`src/rtl/pr_update_scheduler.sv`:
```
// Branch-predictor update scheduler: merges two commit ports into a FIFO drained one per cycle,
// with BTB invalidate sequencing. Optional feature macro: UPD_COALESCE_EN (same-PC update merge).
module pr_update_scheduler #(
    parameter int DEPTH      = 8,
    parameter int INV_CYCLES = 4,
    parameter int UPD_W      = 72
) (
    input  logic                       clk,
    input  logic                       rst_n,
    input  logic [1:0]                 upd_valid_i,
    input  logic [UPD_W-1:0]           upd_data0_i,
    input  logic [UPD_W-1:0]           upd_data1_i,
    output logic [1:0]                 upd_ready_o,
    output logic                       out_valid_o,
    output logic [UPD_W-1:0]           out_data_o,
    input  logic                       out_ready_i,
    input  logic                       btb_inv_i,
    output logic                       busy_o,
    output logic [$clog2(DEPTH):0]     count_o,
    output logic [15:0]                drop_cnt_o
);

    localparam int AW = $clog2(DEPTH);
    localparam int CW = AW + 1;
    localparam int IW = (INV_CYCLES > 1) ? $clog2(INV_CYCLES) : 1;
`ifdef UPD_COALESCE_EN
    localparam int PC_LSB = 35;
    localparam int PC_MSB = 66;
`endif

    typedef enum logic [0:0] {
        ST_RUN = 1'b0,
        ST_INV = 1'b1
    } state_t;

    state_t              state_r;
    logic [IW-1:0]       inv_cnt_r;
    logic [AW-1:0]       head_r;
    logic [AW-1:0]       tail_r;
    logic [CW-1:0]       count_r;
    logic [15:0]         drop_r;
    logic [UPD_W-1:0]    mem_r [DEPTH];

    logic                run_s;
    logic                inv_take_s;
    logic [CW-1:0]       free_s;
    logic [1:0]          ready_s;
    logic                acc0_s;
    logic                acc1_s;
    logic                out_valid_s;
    logic                pop_s;
    logic                merge0_s;
    logic                merge1_s;
    logic [AW-1:0]       wr0_idx_s;
    logic [AW-1:0]       wr1_idx_s;
    logic [CW-1:0]       alloc_s;
    logic [CW-1:0]       merge_cnt_s;
    logic [CW-1:0]       count_next_s;
`ifdef UPD_COALESCE_EN
    logic                can_merge_s;
    logic [AW-1:0]       newest_idx_s;
    logic [31:0]         newest_pc_s;
`endif

    function automatic logic [15:0] sat_add16(input logic [15:0] a, input logic [CW-1:0] b);
        logic [16:0] sum;
        sum = {1'b0, a} + 17'(b);
        return sum[16] ? 16'hFFFF : sum[15:0];
    endfunction

    // Handshake qualification: traffic only flows in RUN with no invalidate pending this cycle.
    always_comb begin
        run_s       = (state_r == ST_RUN) && !btb_inv_i;
        inv_take_s  = (state_r == ST_RUN) && btb_inv_i;
        free_s      = CW'(DEPTH) - count_r;
        ready_s[0]  = rst_n && run_s && (free_s >= CW'(1));
        ready_s[1]  = rst_n && run_s && (free_s >= CW'(2));
        acc0_s      = upd_valid_i[0] && ready_s[0];
        acc1_s      = upd_valid_i[1] && ready_s[1];
        out_valid_s = run_s && (count_r != '0);
        pop_s       = out_valid_s && out_ready_i;
    end

    // Slot selection for accepted updates; merges redirect a write onto an existing slot.
    always_comb begin
        wr0_idx_s = tail_r;
        wr1_idx_s = tail_r + AW'(acc0_s);
        merge0_s  = 1'b0;
        merge1_s  = 1'b0;
`ifdef UPD_COALESCE_EN
        // With two or more entries the newest one is never the head, so it cannot be popped now.
        can_merge_s  = (count_r >= CW'(2));
        newest_idx_s = tail_r - AW'(1'b1);
        newest_pc_s  = mem_r[newest_idx_s][PC_MSB:PC_LSB];
        if (acc0_s && can_merge_s && (upd_data0_i[PC_MSB:PC_LSB] == newest_pc_s)) begin
            merge0_s  = 1'b1;
            wr0_idx_s = newest_idx_s;
        end else begin
            merge0_s  = 1'b0;
            wr0_idx_s = tail_r;
        end
        if (acc1_s && acc0_s && (upd_data1_i[PC_MSB:PC_LSB] == upd_data0_i[PC_MSB:PC_LSB])) begin
            merge1_s  = 1'b1;
            wr1_idx_s = wr0_idx_s;
        end else if (acc1_s && !acc0_s && can_merge_s &&
                     (upd_data1_i[PC_MSB:PC_LSB] == newest_pc_s)) begin
            merge1_s  = 1'b1;
            wr1_idx_s = newest_idx_s;
        end else begin
            merge1_s  = 1'b0;
            wr1_idx_s = tail_r + AW'(acc0_s && !merge0_s);
        end
`endif
        alloc_s      = CW'(acc0_s && !merge0_s) + CW'(acc1_s && !merge1_s);
        merge_cnt_s  = CW'(merge0_s) + CW'(merge1_s);
        count_next_s = count_r + alloc_s - CW'(pop_s);
    end

    // Invalidate sequencer: hold INV until the counter expires with no request outstanding.
    always_ff @(posedge clk or negedge rst_n) begin
        if (!rst_n) begin
            state_r   <= ST_RUN;
            inv_cnt_r <= '0;
        end else begin
            case (state_r)
                ST_RUN: begin
                    if (btb_inv_i) begin
                        state_r   <= ST_INV;
                        inv_cnt_r <= IW'(INV_CYCLES - 1);
                    end
                end
                ST_INV: begin
                    if (btb_inv_i) begin
                        inv_cnt_r <= IW'(INV_CYCLES - 1);
                    end else if (inv_cnt_r == '0) begin
                        state_r <= ST_RUN;
                    end else begin
                        inv_cnt_r <= inv_cnt_r - IW'(1'b1);
                    end
                end
                default: begin
                    state_r   <= ST_RUN;
                    inv_cnt_r <= '0;
                end
            endcase
        end
    end

    // Queue storage, pointers, occupancy and discard accounting.
    always_ff @(posedge clk or negedge rst_n) begin
        if (!rst_n) begin
            head_r  <= '0;
            tail_r  <= '0;
            count_r <= '0;
            drop_r  <= '0;
            for (int i = 0; i < DEPTH; i++) begin
                mem_r[i] <= '0;
            end
        end else if (inv_take_s) begin
            head_r  <= tail_r;
            count_r <= '0;
            drop_r  <= sat_add16(drop_r, count_r);
        end else begin
            if (acc0_s) begin
                mem_r[wr0_idx_s] <= upd_data0_i;
            end
            // Port 1 is written last so it wins when both target the same slot.
            if (acc1_s) begin
                mem_r[wr1_idx_s] <= upd_data1_i;
            end
            tail_r  <= tail_r + alloc_s[AW-1:0];
            head_r  <= head_r + AW'(pop_s);
            count_r <= count_next_s;
            drop_r  <= sat_add16(drop_r, merge_cnt_s);
        end
    end

    assign upd_ready_o = ready_s;
    assign out_valid_o = out_valid_s;
    assign out_data_o  = mem_r[head_r];
    assign busy_o      = (state_r == ST_INV);
    assign count_o     = count_r;
    assign drop_cnt_o  = drop_r;

endmodule

```
`config.mk`:
```
export PLATFORM = asap7
export DESIGN_NAME = pr_update_scheduler
export DESIGN_NICKNAME = d
export VERILOG_FILES = /design/src/rtl/pr_update_scheduler.sv
export SDC_FILE = /design/constraint.sdc
export NUM_CORES = 1
export LEC_CHECK = 0
export CAP_MARGIN = 20
export CORE_ASPECT_RATIO = 0.8
export CORE_MARGIN = 1.2
export CORE_UTILIZATION = 60
export CORNER = BC
export CTS_CLUSTER_DIAMETER = 50
export CTS_CLUSTER_SIZE = 30
export DETAILED_ROUTE_END_ITERATION = 10
export DONT_BUFFER_PORTS = 1
export PLACE_DENSITY_LB_ADDON = 0.05
export SLEW_MARGIN = 20
export SYNTH_ARGS = -nofsm -noshare
export SYNTH_HDL_FRONTEND = slang
export SYNTH_SLANG_ARGS = --single-unit
```
`constraint.sdc`:
```
# times in ps, capacitances in fF
create_clock -name clk -period 345 [get_ports clk]
set_input_delay 17.25 -clock clk [delete_from_list [all_inputs] [get_ports clk]]
set_output_delay 17.25 -clock clk [all_outputs]
set_load 0.5 [all_outputs]
```
==> results of run 1 <==
report_power, final:
part | leakage, nW | switching, mW | internal [mW]
combinational | 268 | 2.38 | 2.12
sequential | 61.8 | 0.298 | 2.40
clock | 7.97 | 0.882 | 0.639
Yosys cell counts, drive strengths merged:
library cell | n | area share [%]
AO22 | 144 | 3.8
AO221 | 72 | 2.1
DFFASRHQN | 605 | 46
MAJ | 2 | 0.052
OR5 | 2 | 0.047
AOI21 | 8 | 0.19
OA21 | 75 | 1.5
FA | 4 | 0.16
NAND3 | 1 | 0.032
NOR2 | 82 | 1.5
XNOR2 | 9 | 0.29
NOR3 | 2 | 0.064
OAI21 | 9 | 0.21
OR4 | 6 | 0.12
BUF | 346 | 5.6
INV | 611 | 5.3
AND5 | 4 | 0.093
AO32 | 360 | 8.4
OA211 | 219 | 5.1
XOR2 | 2 | 0.064
AND3 | 17 | 0.32
AND4 | 2 | 0.041
OR3 | 84 | 1.5
OA31 | 4 | 0.17
AND2 | 86 | 1.5
TIEHI | 1 | 0.0087
AOI22 | 3 | 0.087
OR2 | 9 | 0.16
AOI211 | 2 | 0.070
NAND2 | 226 | 4.0
AO21 | 669 | 12
AO31 | 1 | 0.047
flip-flops by register name, indices dropped and copies added (netlist names):
| register | cells |
|---|---|
| head_r | 3 |
| tail_r | 3 |
| inv_cnt_r | 2 |
| mem_r | 576 |
| busy_o | 1 |
| drop_cnt_o | 16 |
| count_o | 4 |
routing by layer:
metal	wire [um]	vias to the layer above	share of wire, %	global-route usage, %
M2	4250	23900	27	43.7
M7	0	-	0	0
M1	-	15300	-	-
M6	6	0	0.038	0
M3	7340	5932	47	35.6
M4	3550	534	23	6.62
M5	459	12	2.9	2.61
how the worst max path moves through the flow:
stage	from	end
floorplan	count_o[1]$_DFF_PN0_	tail_r[2]$_DFFE_PN0N_
global placement	count_o[2]$_DFF_PN0_	mem_r[362]$_DFFE_PN0N_
detailed placement	count_o[2]$_DFF_PN0_	mem_r[370]$_DFFE_PN0N_
CTS	count_o[2]$_DFF_PN0_	mem_r[421]$_DFFE_PN0N_
global route	count_o[1]$_DFF_PN0_	mem_r[312]$_DFFE_PN0N_
finish	head_r[0]$_DFF_PN0_	out_data_o[50]
cell type report:
class,instances,area share (%)
timing repair buffer,1185,15.2
clock buffer,25,1.25
multi-input combinational,2104,35.8
inverter,611,4.42
clock inverter,1,0.0911
sequential,605,37.7
tap,238,1.14
tie,605,4.35
worst max-delay path, stage by stage, from the launching register on:
cell	delay, ps
DFFASRHQNx1	66
BUFx6f	31
OA211x2	56
AO21x1	19
OA21x2	20
stage by stage:
step / setup slack [ps] / instance area [um^2] / utilization (%)
final: -3.02 / 608 / 73.5
after global routing: 0.745 / 608 / 73.5
after CTS: 13.0 / 589 / 71.3
after detailed placement: 36.5 / 519 / 62.7
after global placement: 41.4 / 519 / 62.7
after floorplan: 74.3 / 528 / -
timing repair:
item,in CTS,in global routing
hold endpoints to repair,915,249
hold buffers,858,229
setup buffers,0,8
resized for setup,0,2
endpoints found under the setup margin,0,43
cells by family (layout without fill, tap and decap cells):
group,Yosys count,in the layout,share of synthesized area [%]
compound gates,1566,1566,33.5
buf+inv,957,1822,10.9
flops,605,605,45.7
simple gates,521,521,9.29
xor+xnor,11,11,0.352
fa+ha+maj,6,6,0.215
other cells,1,605,0.00872
==> metrics, run 1 <==
accumulated negative setup slack=-6.91 ps; hold path endpoint=mem_r[544]$_DFFE_PN0N_; # Max-Cap Violations=0; total congestion overflow=0; worst reg2reg endpoint=mem_r[106]$_DFFE_PN0N_; maximum number of pins on one net before global-route repair=about 150; number of cells traversed by the worst register-to-register path=9; Yosys Warn Count=1; Layout area overhead=21.2%; effective utilization at floorplan=approximately 61%; post-synthesis register bit count=605; placed wire-length estimate=roughly 8 mm; Skew-Pair Late Insertion Delay=between 80 and 90 ps; number of buffers created by CTS=24; FILL cells=4,214; IO Count=roughly 250; Worst slew margin=between 30 and 40%; Max H-tree Level=1; Power, Total=8.71 mW; die area=around 980 um^2; Hold WS=around 2.5 ps; worst-path maximum fanout=69; filler-free cell count of the finished design=5,374; number of sinks handled by clock tree synthesis=605; area inside the core boundary=between 800 and 900 um^2; routability congestion estimate from global placement=between 0.5 and 0.6; antenna cells=0; sequential element share of the synthesized area=between 40% and 50%; Hold Vio Cnt, Final=0; number of rows in the core area=95; LEAKAGE=around 340 nW; count of different cell masters after synthesis=43; area taken by multi-input logic gates=between 200 and 250 um^2; DRC Markers=0; Hold Path Class=input port to flip-flop; RSZ-0062 raised after global routing=no; total placed cells including tap cells=between 4k and 5k; total number of vias=between 40k and 50k; part of the cycle the worst path needs=101%; quantity of I/O buffers inserted on ports=0; power density normalized to cell area=~14,000 nW/um^2; vias in the first global route=38.2k; worst path setup slack after routing=-3.02 ps; root cell of the clock tree=BUFx8; post-DR vias/cell=8.51; FF/Latch Area=229 um^2; Max Root-Sink Buffers=3; Avg Synthesized Cell Area=between 0.1 and 0.15 um^2; post-layout net count=5,290; total wire length=~16 mm; critical hold path startpoint=upd_data0_i[40]; critical path class=flip-flop to output pin; mapped cell area=between 500 and 600 um^2; mean routed wirelength per cell=~2.9 um; commonest cells after routing, fill and taps aside=1,087 x BUFx2, 607 x INVx1, 605 x DFFASRHQNx1, 605 x TIEHIx1, 598 x AO21x1; Final Critical Period=between 300 and 400 ps; measured slew at the worst slew-check pin=212 ps; fraction of layout cells with a size suffix above 1=roughly a third; Worst setup EP type=output pin; remaining number of nets flagged by the antenna check after routing=0; detailed-routing iteration count for the pre-antenna-repair pass=5; category of the worst setup path launch point=flip-flop; Tot GR Track Use=between 10% and 20%; first-pass GRT wire length=about 22 mm; Die Span X=around 35 um; count of mapped cells out of synthesis=3,667; clock tree from TritonCTS=built; Die Span Y=between 20 and 30 um; worst hold path depth=5; crit path DAT=about 330 ps; Clock Pin Slew Worst Setup and Hold Paths=around 21 ps; run status=complete, but fails checks; Final setup violation count=3; number of DRC markers in iteration 0=1,891; achievable clock frequency=approximately 2900 MHz; beginning of the worst register-to-register path=count_o[1]$_DFF_PN0_; required time at the endpoint of the critical path=around 330 ps; worst setup skew after layout=11.5 ps; worst IR drop on VDD=roughly 8600 uV; setup slack of the worst register-to-register path=about 1.3 ps; most common library cell in the layout ignoring fill and taps=BUFx2; violations in the final reports=setup timing; number of pins exceeding their max-slew limit in the final report=0
Note: power is estimated with default switching activity, not from simulation.
==> run 2, diff against run 1 <==
--- a/config.mk
+++ b/config.mk
@@ -8,9 +8,9 @@
 export CAP_MARGIN = 20
 export CORE_ASPECT_RATIO = 0.8
 export CORE_MARGIN = 1.2
-export CORE_UTILIZATION = 60
+export CORE_UTILIZATION = 58
 export CORNER = BC
-export CTS_CLUSTER_DIAMETER = 50
+export CTS_CLUSTER_DIAMETER = 40
 export CTS_CLUSTER_SIZE = 30
 export DETAILED_ROUTE_END_ITERATION = 10
 export DONT_BUFFER_PORTS = 1
==> constraint.sdc (replaced) <==
# times in ps, capacitances in fF
create_clock -name clk -period 300 [get_ports clk]
set_input_delay 15 -clock clk [delete_from_list [all_inputs] [get_ports clk]]
set_output_delay 15 -clock clk [all_outputs]
set_load 0.5 [all_outputs]
==> run 2 against run 1 <==
Against the previous run: the flow still finishes with violations (setup timing); utilization shrank 1.6 points; via count grew 0.46%; design area increased by 0.74%; first-iteration DRC count decreased by 9.5%; die area grew 3.2%; non-clock buffer count rose by 45; clock power up 15%; combinational power rose by 18%.
==> metrics, run 2 (synthesis results as in run 1) <==
family with the most delay on the worst path=simple AND/OR/NAND/NOR gates (was compound AO/OA/AOI/OAI gates); placed wire-length estimate=8.20 mm (was 7.96 mm); total wire length=15.7 mm (was 15.6 mm); number of rows in the core area=96 (was 95); critical path class=flip-flop to flip-flop (was flip-flop to output pin); number of sinks handled by clock tree synthesis=605 (unchanged); Tot GR Track Use=17.3% (was 17.9%); peak per-stage delay on the critical path=53 ps (was 66 ps); area inside the core boundary=851 um^2 (was 827 um^2); Finished Core Util=72.0% (was 73.5%); post-layout net count=5,336 (was 5,290); total congestion overflow=0 (unchanged); required time at the endpoint of the critical path=373 ps (was 328 ps); first-pass GRT wire length=22.2 mm (was 22.3 mm); run status=complete, but fails checks (unchanged); category of the worst setup path launch point=flip-flop (unchanged); total number of vias=45.9k (was 45.7k); mean routed wirelength per cell=2.90 um (about the same); LEAKAGE=341 nW (was 338 nW); number of pins exceeding their max-slew limit in the final report=0 (unchanged); Max Root-Sink Buffers=3 (unchanged); Worst setup EP type=flip-flop (was output pin); routability congestion estimate from global placement=0.583 (was 0.584); Worst slew margin=13.9% (was 33.6%); Hold Path Class=input port to flip-flop (unchanged); share of power burned in registers=30.4% (was 30.9%); root cell of the clock tree=BUFx8 (unchanged); maximum number of pins on one net before global-route repair=147 (unchanged); largest register by flop count=mem_r (unchanged); power density normalized to cell area=16,500 nW/um^2 (was 14,300 nW/um^2); Final setup violation count=18 (was 3); crit path DAT=381 ps (was 331 ps); violations in the final reports=setup timing (unchanged); Slowest cell on crit path=DFFASRHQNx1 (unchanged); FILL cells=4,504 (was 4,214); antenna cells=0 (unchanged); fraction of layout cells with a size suffix above 1=33.9% (was 33.3%); Die Span Y=28.7 um (was 28.3 um); quantity of I/O buffers inserted on ports=0 (unchanged); internal cell power=5.99 mW (was 5.16 mW); Clock Pin Slew Worst Setup and Hold Paths=24 ps (was 21 ps); # Max-Cap Violations=0 (unchanged); most common library cell in the layout ignoring fill and taps=BUFx2 (unchanged); detailed-routing iteration count for the pre-antenna-repair pass=6 (was 5); measured slew at the worst slew-check pin=276 ps (was 212 ps); remaining number of nets flagged by the antenna check after routing=0 (unchanged); CP cell instances=AND3x4, NAND2x2, AND3x4, AND2x4, BUFx3, BUFx6f, AO32x1, BUFx2, AO21x1, BUFx2 (was BUFx6f, OA211x2, AO21x1, OA21x2); worst path setup slack after routing=-8.53 ps (was -3.02 ps); number of DRC markers in iteration 0=1,712 (was 1,891); worst setup slack before clock tree synthesis=24.6 ps (was 36.5 ps); effective utilization at floorplan=58.9% (was 60.6%); post-DR vias/cell=8.47 (was 8.51); RSZ-0062 raised after global routing=yes (was no); worst-path maximum fanout=58 (was 69); die area=1010 um^2 (was 981 um^2); DRC Markers=0 (unchanged); Max H-tree Level=1 (unchanged); number of flip-flops in the largest register=576 (unchanged); worst setup skew after layout=10.1 ps (was 11.5 ps); worst IR drop on VDD=12,700 uV (was 8550 uV); buffers and inverters on the worst path=4 (was 1); commonest cells after routing, fill and taps aside=1,103 x BUFx2, 607 x INVx1, 605 x DFFASRHQNx1, 605 x TIEHIx1, 598 x AO21x1 (was 1,087 x BUFx2, 607 x INVx1, 605 x DFFASRHQNx1, 605 x TIEHIx1, 598 x AO21x1); part of the power in the clock network=17.3% (was 17.5%); achievable clock frequency=between 3000 and 4000 MHz; vias in the first global route=37.4k (was 38.2k); Final Critical Period=a little over 300 ps; setup slack of the worst register-to-register path=-9 ps (was 1 ps); clock tree from TritonCTS=built (unchanged); IO Count=246 (unchanged); net switching component of the power=4.12 mW (was 3.56 mW); part of the cycle the worst path needs=103%; Layout area overhead=22.1% (was 21.2%); Die Span X=35.3 um (was 34.7 um); combinational share of power=52.3% (was 51.6%); Skew-Pair Late Insertion Delay=81 ps (about the same); switching share of power=40.8% (about the same); Hold Vio Cnt, Final=0 (unchanged); number of buffers created by CTS=24 (unchanged)
run 2: cell types whose count changed in the layout (fill, tap and decap cells not counted), sizes merged:
cell	before	now
INV	611	612
BUF	1210	1255
run 2: metrics by stage:
| stage | hold WS (ps) | TNS [ps] | area [um^2] | total power, mW | cells |
|---|---|---|---|---|---|
| finish | 1.60 | -84.0 | 612 | 10.1 | 5423 |
| global route | -0.00989 | -18.0 | 612 | 10.4 | 5423 |
| CTS | -52.8 | 0 | 592 | 9.90 | 5170 |
| detailed placement | 17.8 | 0 | 521 | 7.83 | 4278 |
| global placement | 17.9 | 0 | 521 | 7.81 | 4278 |
| floorplan | -1.90 | 0 | 528 | 7.16 | 4271 |
run 2: worst register-to-register path, stage by stage (launching register included):
cell	delay (ps)
DFFASRHQNx1	53
AND3x4	26
NAND2x2	12
AND3x4	28
AND2x4	19
BUFx3	18
BUFx6f	15
AO32x1	86
BUFx2	14
AO21x1	15
BUFx2	14
run 2: power groups by stage:
| stage | registers [mW] | logic (mW) | clock network, mW |
|---|---|---|---|
| 2_1_floorplan | 3.09 | 4.07 | 0 |
| 3_3_place_gp | 3.13 | 4.68 | 0 |
| 3_5_place_dp | 3.14 | 4.69 | 0 |
| 4_1_cts | 3.08 | 5.08 | 1.74 |
| 5_1_grt | 3.10 | 5.47 | 1.81 |
| 6_report | 3.08 | 5.29 | 1.75 |
run 2: layout make-up:
class / instances / area, um^2 / share of cell area [%]
tie cells: 605 / 26.5 / 4.32
multi-input cells: 2104 / 218 / 35.6
flip-flops and latches: 605 / 229 / 37.5
inverters: 611 / 26.9 / 4.39
repair inverters: 1 / 0.0583 / 0.00952
well taps: 241 / 7.03 / 1.15
clock buffers: 25 / 7.58 / 1.24
clock inverters: 1 / 0.554 / 0.0905
repair buffers: 1230 / 96.5 / 15.8
run 2: repair_timing:
| action | CTS | global route |
|---|---|---|
| cloned | 1 | 2 |
| hold endpoints to repair | 942 | 281 |
| setup endpoints to repair | 72 | 149 |
| setup buffers | 2 | 9 |
| hold buffers | 863 | 240 |
| pin swaps | 0 | 20 |
| resized for setup | 7 | 13 |
run 2: routing by layer:
metal	track usage [%]	up-vias	routed length (um)
M5	2.34	2	418
M1	-	15400	-
M4	5.44	447	3500
M3	33.9	5733	7360
M2	43.8	24300	4470
M7	0	-	0
M6	0	0	3
run 2: worst paths after layout:
| path | start | endpoint | cells after the start |
|---|---|---|---|
| worst max register to register | count_o[2]$_DFF_PN0_ | mem_r[493]$_DFFE_PN0N_ | 10 |
| min in group asynchronous | rst_n | mem_r[216]$_DFFE_PN0N_ | 5 |
| worst max-delay path | count_o[2]$_DFF_PN0_ | mem_r[493]$_DFFE_PN0N_ | 10 |
| worst min register to register | inv_cnt_r[1]$_DFFE_PN0P_ | inv_cnt_r[0]$_DFFE_PN0P_ | 1 |
| worst min-delay path | upd_data0_i[33] | mem_r[321]$_DFFE_PN0N_ | 6 |
| max in group asynchronous | rst_n | mem_r[406]$_DFFE_PN0N_ | 7 |
==> run 3, diff against run 2 <==
--- a/config.mk
+++ b/config.mk
@@ -14,6 +14,7 @@
 export CTS_CLUSTER_SIZE = 30
 export DETAILED_ROUTE_END_ITERATION = 10
 export DONT_BUFFER_PORTS = 1
+export GPL_TIMING_DRIVEN = 0
 export PLACE_DENSITY_LB_ADDON = 0.05
 export SLEW_MARGIN = 20
 export SYNTH_ARGS = -nofsm -noshare
==> run 3 against run 2 <==
Against the previous run: the run now ends clean; clock-buffer cell count is the same; non-clock buffer count rose by 93; power grew 1.5%; design area up 1.2%; die area unchanged; maximum frequency is 3.8% higher; highest routed layer unchanged; critical path type unchanged; clock power is essentially flat; cell count rose by 1.7%; first-iteration DRC count shrank 12%; global-route usage rose by 0.51 points.
==> metrics, run 3 (synthesis results as in run 1) <==
mean routed wirelength per cell=2.84 um (was 2.90 um); Die Span Y=28.7 um (unchanged); required time at the endpoint of the critical path=362 ps (was 373 ps); vias in the first global route=38.3k (was 37.4k); part of the power in the clock network=17.0% (was 17.3%); number of DRC markers in iteration 0=1,500 (was 1,712); die area=1010 um^2 (unchanged); clock tree from TritonCTS=built (unchanged); peak per-stage delay on the critical path=43 ps (was 53 ps); largest register by flop count=mem_r (unchanged); post-route cell area=620 um^2 (was 612 um^2); number of sinks handled by clock tree synthesis=605 (unchanged); measured slew at the worst slew-check pin=232 ps (was 276 ps); # Max-Cap Violations=0 (unchanged); Final Critical Period=297 ps (was 309 ps); total number of vias=45.6k (was 45.9k); placed cell areas=536 um^2 (was 521 um^2); remaining number of nets flagged by the antenna check after routing=0 (unchanged); most common library cell in the layout ignoring fill and taps=BUFx2 (unchanged); switching share of power=41.4% (was 40.8%); Worst slew margin=27.5% (was 13.9%); total placed cells including tap cells=4,516 (was 4,278); LEAKAGE=350 nW (was 341 nW); power density normalized to cell area=16,600 nW/um^2 (was 16,500 nW/um^2); net switching component of the power=4.25 mW (was 4.12 mW); Skew-Pair Late Insertion Delay=78 ps (was 81 ps); root cell of the clock tree=BUFx8 (unchanged); FF/Latch Area=229 um^2 (unchanged); Slowest cell on crit path=DFFASRHQNx1 (unchanged); buffers and inverters on the worst path=6 (was 4); number of rows in the core area=96 (unchanged); run status=finished, final reports clean (was complete, but fails checks); number of pins exceeding their max-slew limit in the final report=0 (unchanged); CP cell instances=BUFx6f, OR2x2, OA31x2, AND3x1, BUFx6f, OA211x2, BUFx4f, NOR2x2, BUFx6f, BUFx3, AO21x1, BUFx2 (was AND3x4, NAND2x2, AND3x4, AND2x4, BUFx3, BUFx6f, AO32x1, BUFx2, AO21x1, BUFx2); total wire length=15.7 mm (about the same); achievable clock frequency=3370 MHz (was 3240 MHz); quantity of I/O buffers inserted on ports=0 (unchanged); first-pass GRT wire length=22.7 mm (was 22.2 mm); fraction of layout cells with a size suffix above 1=34.8% (was 33.9%); DRC Markers=0 (unchanged); maximum number of pins on one net before global-route repair=200 (was 147); Hold Vio Cnt, Final=0 (unchanged); Tot GR Track Use=17.8% (was 17.3%); commonest cells after routing, fill and taps aside=1,189 x BUFx2, 607 x INVx1, 605 x DFFASRHQNx1, 605 x TIEHIx1, 599 x AO21x1 (was 1,103 x BUFx2, 607 x INVx1, 605 x DFFASRHQNx1, 605 x TIEHIx1, 598 x AO21x1); effective utilization at floorplan=58.9% (unchanged); area taken by multi-input logic gates=217 um^2 (was 218 um^2); internal cell power=6.02 mW (was 5.99 mW); antenna cells=0 (unchanged); family with the most delay on the worst path=buffers and inverters (was simple AND/OR/NAND/NOR gates); routability congestion estimate from global placement=0.605 (was 0.583); crit path DAT=359 ps (was 381 ps); total congestion overflow=0 (unchanged); critical path class=flip-flop to flip-flop (unchanged); Final setup violation count=0 (was 18); filler-free cell count of the finished design=5,515 (was 5,423); worst IR drop on VDD=10,300 uV (was 12,700 uV); Die Span X=35.3 um (unchanged); share of power burned in registers=29.8% (was 30.4%); number of flip-flops in the largest register=576 (unchanged); category of the worst setup path launch point=flip-flop (unchanged); post-DR vias/cell=8.27 (was 8.47); Max Root-Sink Buffers=3 (unchanged); critical path's most frequent cell=BUFx6f; combinational share of power=53.2% (was 52.3%); Hold WS=1.41 ps (was 1.60 ps); placed wire-length estimate=10.0 mm (was 8.20 mm); Clock Pin Slew Worst Setup and Hold Paths=20 ps (was 24 ps); area inside the core boundary=851 um^2 (unchanged); Hold Path Class=input port to asynchronous set/reset pin (was input port to flip-flop); worst-path maximum fanout=10 (was 58); post-layout net count=5,428 (was 5,336); worst setup skew after layout=8.05 ps (was 10.1 ps); Layout area overhead=23.5% (was 22.1%); accumulated negative setup slack=0 ps (was -84.0 ps); part of the cycle the worst path needs=99.1% (was 103%); IO Count=246 (unchanged); number of buffers created by CTS=24 (unchanged); Worst setup EP type=flip-flop (unchanged); Max H-tree Level=1 (unchanged); FILL cells=4,448 (was 4,504); detailed-routing iteration count for the pre-antenna-repair pass=6 (unchanged)
[run 3: tightest hold or removal path, cell delays in order]
cell    delay (ps)
BUFx2           10
BUFx2           16
BUFx2           14
BUFx8           15
BUFx2           16
BUFx24          20
[run 3: stage by stage]
stage	setup slack (ps)	util, %	total power, mW
detailed placement	-16.9	63.0	8.07
floorplan	29.3	-	7.16
global placement	-53.8	62.9	7.99
global route	-0.622	72.8	10.5
CTS	0.159	72.0	10.1
finish	2.85	72.8	10.3
[run 3: per-layer routing]
metal / GRT usage (%) / vias up / wire [um]
M7: 0 / - / 0
M6: 0 / 0 / 6
M5: 3.33 / 10 / 483
M4: 5.51 / 449 / 3000
M3: 35.9 / 5298 / 7510
M2: 43.1 / 24200 / 4650
M1: - / 15600 / -
[run 3: layout make-up]
type	instances	area share [%]
clock buffer	25	1.22
sequential	605	37.0
timing repair buffer	979	12.1
tie	605	4.27
inverter	611	4.34
buffer	344	4.75
tap	241	1.13
multi-input combinational	2104	35.1
clock inverter	1	0.0894
[run 3: path summary, 6_finish.rpt]
path	startpoint	to	slack, ps	cells past startpoint
worst max-delay path	count_o[0]$_DFF_PN0_	mem_r[143]$_DFFE_PN0N_	3	12
worst min-delay path	rst_n	mem_r[137]$_DFFE_PN0N_	1	6
worst max register to register	count_o[0]$_DFF_PN0_	mem_r[143]$_DFFE_PN0N_	3	12
worst min register to register	inv_cnt_r[1]$_DFFE_PN0P_	inv_cnt_r[0]$_DFFE_PN0P_	41	1
max in group asynchronous	rst_n	mem_r[240]$_DFFE_PN0N_	52	9
min in group clk	upd_valid_i[1]	count_o[0]$_DFF_PN0_	3	5
[run 3: power groups by stage]
stage / Sequential [mW] / Combinational (mW) / Clock (mW)
finish: 3.06 / 5.46 / 1.74
global route: 3.08 / 5.64 / 1.80
CTS: 3.06 / 5.31 / 1.74
detailed placement: 3.12 / 4.95 / 0
global placement: 3.12 / 4.87 / 0
floorplan: 3.09 / 4.07 / 0
[run 3: what timing repair did]
action	CTS	global route
setup endpoints to repair	213	142
hold endpoints to repair	903	47
pin swaps	1	3
hold buffers	911	39
setup buffers	7	13
